`config.mk`:
```
export PLATFORM = asap7
export DESIGN_NAME = audio_sample_sequencer
export DESIGN_NICKNAME = d
export VERILOG_FILES = /design/src/rtl/audio_pkg.sv /design/src/rtl/sat_adder.sv /design/src/rtl/audio_sample_sequencer.sv
export SDC_FILE = /design/constraint.sdc
export NUM_CORES = 1
export LEC_CHECK = 0
export ABC_AREA = 0
export BUFFER_PORTS_ARGS = -buffer_cell BUFx3_ASAP7_75t_R
export CAP_MARGIN = 20
export CORE_ASPECT_RATIO = 1.5
export CORE_MARGIN = 2
export CORE_UTILIZATION = 60
export CORNER = TC
export CTS_BUF_LIST = BUFx8_ASAP7_75t_R
export DETAILED_ROUTE_END_ITERATION = 10
export GPL_TIMING_DRIVEN = 0
export PLACE_DENSITY = 0.94
export SLEW_MARGIN = 20
export SYNTH_ARGS = -nofsm -noshare
export SYNTH_HDL_FRONTEND = slang
export SYNTH_SLANG_ARGS = --single-unit
```
`constraint.sdc`:
```
# times in ps, capacitances in fF
create_clock -name clk -period 1940 [get_ports clk]
set_input_delay 194 -clock clk [delete_from_list [all_inputs] [get_ports clk]]
set_output_delay 194 -clock clk [all_outputs]
set_load 5 [all_outputs]
```
`src/rtl/audio_pkg.sv`:
```
// Shared types and helpers for the audio sample sequencer: state encoding and
// a saturating signed add for the default sample width.
package audio_pkg;

  localparam int unsigned DefaultSampleW = 24;

  typedef enum logic [1:0] {IDLE, READ, MIX, WRITE} seq_state_t;

  typedef struct packed {
    logic [DefaultSampleW-1:0] value;
    logic                      sat;
  } sat_res_t;

  // Signed add at one extra bit, clamped back to the sample range.
  function automatic sat_res_t sat_add(input logic [DefaultSampleW-1:0] a,
                                       input logic [DefaultSampleW-1:0] b);
    logic [DefaultSampleW:0] wide;
    sat_res_t                res;
    wide    = {a[DefaultSampleW-1], a} + {b[DefaultSampleW-1], b};
    res.sat = wide[DefaultSampleW] ^ wide[DefaultSampleW-1];
    if (!res.sat) begin
      res.value = wide[DefaultSampleW-1:0];
    end else if (wide[DefaultSampleW]) begin
      res.value = {1'b1, {(DefaultSampleW-1){1'b0}}};
    end else begin
      res.value = {1'b0, {(DefaultSampleW-1){1'b1}}};
    end
    return res;
  endfunction

endpackage

```
`src/rtl/sat_adder.sv`:
```
// Combinational saturating signed adder, one instance per audio channel.
module sat_adder #(
  parameter int unsigned SAMPLE_W = 24
) (
  input  logic [SAMPLE_W-1:0] a_i,
  input  logic [SAMPLE_W-1:0] b_i,
  output logic [SAMPLE_W-1:0] sum_o,
  output logic                sat_o
);

  logic [SAMPLE_W:0] wide;

  always_comb begin
    wide  = {a_i[SAMPLE_W-1], a_i} + {b_i[SAMPLE_W-1], b_i};
    // The two top bits disagree exactly when the true sum left the range.
    sat_o = wide[SAMPLE_W] ^ wide[SAMPLE_W-1];
    if (!sat_o) begin
      sum_o = wide[SAMPLE_W-1:0];
    end else if (wide[SAMPLE_W]) begin
      sum_o = {1'b1, {(SAMPLE_W-1){1'b0}}};
    end else begin
      sum_o = {1'b0, {(SAMPLE_W-1){1'b1}}};
    end
  end

endmodule

```
`src/rtl/audio_sample_sequencer.sv`:
```
// CODEC sample handshake: wait for ready pair, read, mix noise (saturating),
// write, and keep sample / saturation statistics.
module audio_sample_sequencer
  import audio_pkg::*;
#(
  parameter int unsigned SAMPLE_W = DefaultSampleW,
  parameter int unsigned CNT_W    = 16
) (
  input  logic                clk,
  input  logic                reset_n,
  input  logic                read_ready,
  input  logic                write_ready,
  input  logic [SAMPLE_W-1:0] readdata_left,
  input  logic [SAMPLE_W-1:0] readdata_right,
  input  logic [SAMPLE_W-1:0] noise_in,
  input  logic                noise_on,
  output logic                read,
  output logic                write,
  output logic [SAMPLE_W-1:0] writedata_left,
  output logic [SAMPLE_W-1:0] writedata_right,
  output logic                noise_step,
  output logic                busy,
  output logic [CNT_W-1:0]    sample_count,
  output logic [CNT_W-1:0]    sat_count
);

  seq_state_t          state_q;
  logic [SAMPLE_W-1:0] smp_l_q, smp_r_q, noise_q;
  logic [SAMPLE_W-1:0] wd_l_q, wd_r_q;
  logic [CNT_W-1:0]    smp_cnt_q, sat_cnt_q, sat_cnt_d;
  logic [SAMPLE_W-1:0] mix_l, mix_r;
  logic                sat_l, sat_r;
  logic [1:0]          sat_inc;
  logic [CNT_W:0]      sat_sum;

  sat_adder #(.SAMPLE_W(SAMPLE_W)) u_sat_l (
    .a_i  (smp_l_q),
    .b_i  (noise_q),
    .sum_o(mix_l),
    .sat_o(sat_l)
  );

  sat_adder #(.SAMPLE_W(SAMPLE_W)) u_sat_r (
    .a_i  (smp_r_q),
    .b_i  (noise_q),
    .sum_o(mix_r),
    .sat_o(sat_r)
  );

  // Clamp flags only count when the noise is actually mixed in.
  always_comb begin
    sat_inc   = noise_on ? ({1'b0, sat_l} + {1'b0, sat_r}) : 2'd0;
    sat_sum   = {1'b0, sat_cnt_q} + {{(CNT_W-1){1'b0}}, sat_inc};
    sat_cnt_d = sat_sum[CNT_W] ? {CNT_W{1'b1}} : sat_sum[CNT_W-1:0];
  end

  always_ff @(posedge clk or negedge reset_n) begin
    if (!reset_n) begin
      state_q   <= IDLE;
      smp_l_q   <= '0;
      smp_r_q   <= '0;
      noise_q   <= '0;
      wd_l_q    <= '0;
      wd_r_q    <= '0;
      smp_cnt_q <= '0;
      sat_cnt_q <= '0;
    end else begin
      case (state_q)
        IDLE: if (read_ready && write_ready) state_q <= READ;
        READ: begin
          smp_l_q <= readdata_left;
          smp_r_q <= readdata_right;
          noise_q <= noise_in;
          state_q <= MIX;
        end
        MIX: begin
          wd_l_q    <= noise_on ? mix_l : smp_l_q;
          wd_r_q    <= noise_on ? mix_r : smp_r_q;
          sat_cnt_q <= sat_cnt_d;
          state_q   <= WRITE;
        end
        WRITE: begin
          if (write_ready) begin
            smp_cnt_q <= smp_cnt_q + 1'b1;
            state_q   <= IDLE;
          end
        end
        default: state_q <= IDLE;
      endcase
    end
  end

  assign read            = (state_q == READ);
  assign noise_step      = (state_q == MIX);
  assign write           = (state_q == WRITE) && write_ready;
  assign busy            = (state_q != IDLE);
  assign writedata_left  = wd_l_q;
  assign writedata_right = wd_r_q;
  assign sample_count    = smp_cnt_q;
  assign sat_count       = sat_cnt_q;

endmodule

```
==> results of run 1 <==
[cell usage in the layout (no fill, tap or decap), types with 7 or more instances in the layout]
cell type / netlist / final
INVx1: 136 / 137
BUFx3: 1 / 160
AND2x2: 22 / 22
OAI22x1: 7 / 7
XOR2x2: 38 / 38
OA21x2: 45 / 45
DFFASRHQNx1: 154 / 154
AO21x1: 147 / 147
BUFx2: 74 / 74
MAJx2: 36 / 36
AND3x1: 50 / 50
NOR2x1: 38 / 38
BUFx8: 0 / 19
XNOR2x2: 63 / 63
OA211x2: 45 / 45
OR4x1: 10 / 10
OAI21x1: 25 / 25
OR2x2: 35 / 35
AOI21x1: 11 / 11
NAND2x1: 58 / 58
TIEHIx1: 1 / 154
OR3x1: 31 / 31
[metal layers]
layer / vias up / share of wire / wire length [um] / track usage
M1: 4125 / - / - / -
M2: 6210 / 0.28 / 1037 / 0.2161
M3: 980 / 0.54 / 2033 / 0.2627
M4: 152 / 0.12 / 463 / 0.03357
M5: 3 / 0.051 / 189 / 0.03774
M6: 2 / 0.00027 / 1 / 0
M7: - / 0.0019 / 7 / 0.001873
[worst max-delay path, cell delays in order (launching register included)]
cell	delay (ps)
DFFASRHQNx1	71
BUFx2	44
XNOR2x2	44
OR4x1	45
OR3x1	34
OAI22x1	20
OA21x2	33
AO211x2	28
NAND2x1	12
OA21x2	20
OAI22x1	18
FAx1	84
BUFx2	39
XOR2x2	35
INVx1	22
AND3x1	41
FAx1	37
OR5x1	73
OR4x1	55
OR3x1	43
NOR2x1	21
BUFx2	35
OR2x2	27
[state kept, by name (all words and copies together) (netlist names)]
signal	count
noise_q	24
writedata_right	24
state_q	2
smp_r_q	24
sat_count	16
writedata_left	24
sample_count	16
smp_l_q	24
[stage by stage]
stage / worst slack (ps) / cells
6_report: 1030 / 1571
5_1_grt: 1007 / 1571
4_1_cts: 1041 / 1571
3_5_place_dp: 1053 / 1540
3_3_place_gp: 1058 / 1537
2_1_floorplan: 1114 / 1235
[path summary, 6_finish.rpt]
kind,endpoint,startpoint
worst min register to register,writedata_left[23],writedata_left[23]
worst max-delay path,sat_count[8],noise_q[11]
min in group asynchronous,smp_l_q[17],reset_n
max in group asynchronous,sample_count[0],reset_n
worst min-delay path,writedata_left[23],writedata_left[23]
worst max register to register,sat_count[8],noise_q[11]
[report_power, final]
| part | internal (mW) | switching, mW |
|---|---|---|
| Sequential | 0.154 | 0.0362 |
| Clock | 0.0355 | 0.0362 |
| Combinational | 0.299 | 0.309 |
[layout make-up]
cell class	instances	share of cell area
Multi-Input combinational cell	716	0.4432
Sequential cell	154	0.3246
Timing Repair Buffer	163	0.08463
Tie cell	154	0.03745
Inverter	136	0.03307
Buffer	75	0.03048
Tap cell	142	0.02302
Clock buffer	19	0.01848
Clock inverter	12	0.005107
[logic make-up (layout without fill, tap and decap cells)]
| family | Yosys count | after routing |
|---|---|---|
| buf+inv | 211 | 405 |
| simple gates | 254 | 254 |
| compound gates | 318 | 318 |
| flops | 154 | 154 |
| fa+ha+maj | 41 | 41 |
| other cells | 1 | 154 |
| xor+xnor | 103 | 103 |
==> metrics.txt, run 1 <==
largest net degree at the start of global routing=49; predominant post-synthesis flop cell=DFFASRHQNx1; Yosys top cell area share=0.3903; leakage power=128.3 nW; Clock Latency Late Sink=66 ps; XOR/XNOR share of the synthesized area=0.1106; DRT Pass-1 Iters=4; postcts setup bufs=0; RSZ-0062 raised after global routing=false; Relative slew margins=0.5993; simple-gate portion of the synthesized area=0.1521; Final setup viols=0; P per Cell Area=4835 nW/um^2; vias in the first global route=10700; yosys warns=1; syn avg cell area=0.1382 sq um; crit end category=register; Vias/cell=around 7.3; dpl hpwl=2954 um; Layout Cell Area excl Fill=179.9 sq um; leading area contributor after synthesis=DFFASRHQNx1; slew at the pin closest to its max-slew limit=roughly 130 ps; DR DRC count=0; GR Util All Layers=0.1141; setup TNS=0 ps; gp weighted congestion=around 0.6; HP Class=register to register; global route overflow=0; largest family of logic cells by synthesized area=compound AO/OA/AOI/OAI gates; post-DR wirelength/cell=between 2 and 2.5 um; post-synthesis sequential area ratio=0.3903; area occupied by multi-input gates=approximately 80 sq um; Routed Antenna Nets=0; Starting Density=0.6096; sequential cell area=58.38 sq um; Root Buffer=BUFx8; Final Max Slew Viols=0; # rows=between 70 and 80; # H-tree levels=4; fill count=1169; number of distinct library cells after synthesis=39; largest cells by area after synthesis=DFFASRHQNx1, AO21x1, XNOR2x2; post-place instance area=175.6 sq um; WHS=57.78 ps; hold-critical path depth=1; die area=394.2 sq um; VDD IR-drop max=1.430 mV; Design Power=869.6 uW; clk sinks=154; Reg2Reg Setup Slack=1030 ps; Final Cycle Share=0.4692; hold buffer count at cts=0; final wirelength=3732 um; Hold Vio Cnt, Final=0; share of cells above drive strength 1=0.4010; adder and majority gate portion of the synthesized area=0.03841; Reg clk slew, reported paths=between 15 and 20 ps; cts bufs inserted=17; commonest cells in the netlist=DFFASRHQNx1, AO21x1, INVx1, BUFx2, XNOR2x2; Crit path arrival time=957 ps; Mapped Cells=1082; CP Launch Type=register; FF+latch count, synth=154; IO Count=161; Worst Skew=slightly above 5 ps; WP data required=1987 ps; Fmax achieved=1099 MHz; Async SR Flop Fraction=1.000; post-synthesis compound-gate area fraction=0.2318; Die Width=16.89 um; DRT iter0 DRCs=about 260; die height=23.34 um; fin crit period=910.2 ps; area grow syn2layout=20.26%; total number of vias=11470; I/O Buffers=160; CTS tree=built; first-pass GRT wire length=between 5000 and 6000 um; Post-Synthesis Cell Area=149.6 sq um; n_diodes=0; Nets=1499; status=finished clean; MaxCap Viol Count=0; post-CTS sizing=0; CP max FO=10; most common cell in the netlist=DFFASRHQNx1; final core utilization=0.7331; Core ar.=approximately 250 sq um; CTS max path bufs=2; WS Path Type=register to register; R2R depth=22
Power figures use the tool's default switching activity.
==> run 2, diff against run 1 <==
Settings changed: CORE_UTILIZATION 60 to 54, PLACE_DENSITY 0.94 to 0.9.
Clock period 1940 ps to 770 ps, I/O delays scaled along.
==> metrics.txt, run 2 (synthesis gave the netlist of run 1 again) <==
P per Cell Area=around 12000 nW/um^2; status=finished with violations; Psw=977.8 uW; MaxCap Viol Count=0; Core ar.=269.7 sq um; final cell count without fillers=~1600; Routed M2 length=1056 um; CP Launch Type=register; Routed Antenna Nets=0; Fmax achieved=1287 MHz; GR Util All Layers=0.1064; clk sinks=between 150 and 200; pre-CTS setup slack=-88.69 ps; Final setup viols=7; largest net degree at the start of global routing=55; post-DR wirelength/cell=between 2 and 2.5 um; area occupied by multi-input gates=79.94 sq um; Clock power frac=0.077; Vias/cell=7.250; switch share=0.4317; Root Buffer=BUFx8; final wirelength=3836 um; M3 wire length=2040 um; internal power=around 1.3 mW; gp weighted congestion=0.6093; fill count=1267; commonest non-fill, non-tap cell in the layout=BUFx3; final core utilization=0.6805; DR DRC count=0; WP data required=829 ps; Worst Skew=5.151 ps; most frequent cells in the layout=BUFx3, DFFASRHQNx1, TIEHIx1, AO21x1, INVx1; RSZ-0062 raised after global routing=true; WS Path Type=register to register; Relative slew margins=0.5346; VDD IR-drop max=3.522 mV; leakage power=134.1 nW; cts bufs inserted=17; Clock Latency Late Sink=67 ps; Nets=1535; HP Class=input pin to asynchronous set/reset pin; # rows=between 70 and 80; dpl hpwl=2982 um; setup TNS=-16.70 ps; highest routed layer=M7; # H-tree levels=4; sequential cell area=58.38 sq um; area grow syn2layout=22.72%; global route overflow=0; DRT Pass-1 Iters=4; Final Max Slew Viols=0; Design Power=2.265 mW; Crit path arrival time=836 ps; Reg power frac=0.210; Final Cycle Share=1.009; combinational power share=0.713; CTS tree=built; Hold Vio Cnt, Final=0; IO Count=161; die area=428.8 sq um; failing checks=negative setup slack; final worst slack=-6.845 ps; vias in the first global route=10700; I/O Buffers=160; total number of vias=11700; CTS max path bufs=2; fin crit period=between 700 and 800 ps; share of cells above drive strength 1=0.4150; Cells after DPL=1545; first-pass GRT wire length=5727 um; CP max FO=4; die height=24.38 um; n_diodes=0; M4 WL=~530 um; Die Width=17.59 um; slew at the pin closest to its max-slew limit=148.9 ps; Starting Density=0.5545; Reg clk slew, reported paths=18 ps; DRT iter0 DRCs=between 200 and 300; crit end category=register
-- run 2: cell types whose count changed in the layout (fill, tap and decap cells not counted) --
cell	change
AND3x1	-2
INVx2	-3
BUFx16f	-1
INVx3	+2
BUFx6f	+6
AND3x4	+2
BUFx2	-16
INVx6	+2
BUFx3	+47
INVx1	+3
BUFx8	-2
INVx5	-2
-- run 2: final cells by class --
type	instances	share of cell area
multi-input combinational	716	0.4355
sequential	154	0.3181
timing repair buffer	199	0.09882
tie	154	0.03670
buffer	75	0.03304
inverter	136	0.03241
tap	148	0.02351
clock buffer	17	0.01620
clock inverter	14	0.005719
-- run 2: routing by layer --
layer	vias to the layer above	global-route usage
M3	989	0.2370
M4	152	0.04477
M2	6349	0.1954
M7	-	0.003016
M6	4	0
M1	4197	-
M5	4	0.03703
-- run 2: repair_timing --
action | 4_1_cts | 5_1_grt
setup buffers | 20 | 17
resized for setup | 15 | 5
endpoints found under the setup margin | 16 | 15
pin swaps | 12 | 19
hold buffers | 0 | 0
-- run 2: stage by stage --
stage,hold slack (ps),cell area [sq um]
after floorplan,55.08,156.5
final,16.26,183.5
after detailed placement,58.69,175.7
after CTS,19.04,181.9
after global routing,15.98,183.5
after global placement,57.58,174.8
-- run 2: power by group through the flow --
stage          Clock [mW]  Combinational (mW)  Sequential (mW)
5_1_grt             0.181                1.67            0.480
2_1_floorplan           0                1.29            0.467
3_3_place_gp            0                1.50            0.480
3_5_place_dp            0                1.52            0.482
6_report            0.174                1.62            0.475
4_1_cts             0.174                1.58            0.474
-- run 2: path summary, 6_finish.rpt --
kind,start,slack [ps],endpoint,cells past startpoint
worst max-delay path,noise_q[11],-7,sat_count[14],23
worst min-delay path,reset_n,16,sample_count[12],1
min in group clk,readdata_left[18],29,smp_l_q[18],2
worst min register to register,writedata_right[0],58,writedata_right[0],1
worst max register to register,noise_q[11],-7,sat_count[14],23
max in group asynchronous,reset_n,622,writedata_left[18],3
-- run 2: worst max-delay path, stage by stage (launching register included) --
cell and delay, ps:
DFFASRHQNx1 75, BUFx6f 28, BUFx3 19, OA21x2 23, OR4x1 34, OA211x2 35
OA21x2 22, OA211x2 37, OA21x2 30, MAJx2 30, OAI21x1 17, FAx1 39
BUFx3 26, XNOR2x2 39, XNOR2x2 33, AND3x4 30, FAx1 23, OR5x1 54
OR4x1 49, OR2x2 32, OR3x1 34, OR3x1 32, INVx1 14, AOI21x1 11
==> run 3, diff against run 2 <==
Settings changed: CORE_ASPECT_RATIO 1.5 to 1.1.
==> metrics.txt, run 3 (synthesis gave the netlist of run 1 again) <==
# rows=between 60 and 70; I/O Buffers=160; gp weighted congestion=0.6233; area grow syn2layout=23.06%; Global Route M3 Usage=0.2256; Reg clk slew, reported paths=19 ps; Routed Antenna Nets=0; Fmax achieved=1290 MHz; M4 usage=0.03556; Root Buffer=BUFx8; CP cell instances=XNOR2x2 -> OR4x1 -> OR3x1 -> OAI22x1 -> OA21x2 -> AO211x2 -> NAND2x1 -> OA21x2 -> OAI22x1 -> FAx1 -> BUFx3 -> XOR2x2 -> XNOR2x2 -> AND3x4 -> FAx1 -> OR5x1 -> OR4x1 -> OR2x2 -> OR3x1 -> OR3x1 -> INVx1 -> AOI21x1; fin crit period=775.1 ps; Final setup viols=11; IO Count=161; Worst Skew=5.113 ps; final wirelength=3780 um; Clock Latency Late Sink=66 ps; CTS max path bufs=2; failing checks=negative setup slack; CP max-delay cell=DFFASRHQNx1; WHS=17.59 ps; die area=426.2 sq um; CP max stage delay=88 ps; DR DRC count=0; GR Util All Layers=0.1057; Hold Vio Cnt, Final=0; Crit path arrival time=833 ps; HP Class=input pin to asynchronous set/reset pin; Layout Cell Area excl Fill=184.1 sq um; vias in the first global route=10790; post-place instance area=175.6 sq um; P per Cell Area=12320 nW/um^2; post-DR wirelength/cell=around 2.4 um; die height=21.45 um; Top Usage Layer GRT=M3; Die Width=between 15 and 20 um; Vias/cell=7.290; final worst slack=-5.148 ps; Final Cycle Share=1.007; CTS tree=built; CP most frequent cell=OR3x1; leakage power=135.9 nW; Core ar.=272.5 sq um; Nets=1540; DRT iter0 DRCs=304; status=finished with violations; RSZ-0062 raised after global routing=true; final core utilization=0.6755; WS Path Type=register to register; CP Launch Type=register; WP data required=between 800 and 900 ps; Final Max Slew Viols=0; crit end category=register; Top Family by Delay on Critical Path=simple AND/OR/NAND/NOR gates; global route overflow=0; Buf/Inv on CP=2; clk sinks=154; most frequent cells in the layout=BUFx3, DFFASRHQNx1, TIEHIx1, AO21x1, INVx1; share of cells above drive strength 1=0.4188; largest net degree at the start of global routing=between 50 and 60; CP max FO=7; MaxCap Viol Count=0; slew at the pin closest to its max-slew limit=117.4 ps; total number of vias=11660; n_diodes=0; Design Power=2.268 mW; Relative slew margins=0.6330; first-pass GRT wire length=5717 um; commonest non-fill, non-tap cell in the layout=BUFx3; Starting Density=0.5489; DRT Pass-1 Iters=4; M2 Usage GRT=0.2168; dpl hpwl=approximately 2900 um; VDD IR-drop max=4.770 mV; # H-tree levels=4; cts bufs inserted=17
## run 3: path summary, 6_finish.rpt
kind / from / end / slack [ps] / cells past startpoint
max: smp_r_q[13] / sat_count[14] / -5 / 22
min: reset_n / sample_count[5] / 18 / 2
max reg2reg: smp_r_q[13] / sat_count[14] / -5 / 22
min reg2reg: writedata_right[0] / writedata_right[0] / 58 / 1
max in group asynchronous: reset_n / writedata_left[16] / 608 / 5
min in group clk: readdata_right[0] / smp_r_q[0] / 29 / 2
## run 3: final cells by class
type,count,area (sq um)
well taps,128,3.732
plain buffers,75,6.094
clock buffers,18,3.149
fillers,1267,88.41
multi-input cells,716,80.04
tie cells,154,6.736
inverters,136,5.949
flip-flops and latches,154,58.38
clock inverters,14,1.006
repair buffers,204,18.97
## run 3: what timing repair did
item | 4_1_cts | 5_1_grt
setup endpoints to repair | 16 | 16
endpoints found under the hold margin | 0 | 4
setup buffers | 22 | 19
hold buffers | 0 | 1
gates resized for setup | 16 | 7
pin swaps | 22 | 14
## run 3: per-stage QoR
stage / setup WS, ps / setup TNS [ps] / cells
6_report: -5.148 / -25.35 / 1599
5_1_grt: -18.70 / -196.4 / 1599
4_1_cts: -5.757 / -7.003 / 1580
3_5_place_dp: -84.61 / -1157 / 1526
3_3_place_gp: -74.17 / -1012 / 1523
2_1_floorplan: -29.80 / -317.4 / 1235
## run 3: per-layer routing
layer | wire length, um | up-vias
M1 | - | 4208
M5 | 195 | 6
M6 | 1 | 0
M2 | 1128 | 6326
M7 | 0 | -
M4 | 531 | 159
M3 | 1923 | 957
## run 3: power by group
| part | switching [mW] | internal, mW |
|---|---|---|
| Combinational | 0.798 | 0.816 |
| Clock | 0.0919 | 0.0856 |
| Sequential | 0.0902 | 0.387 |
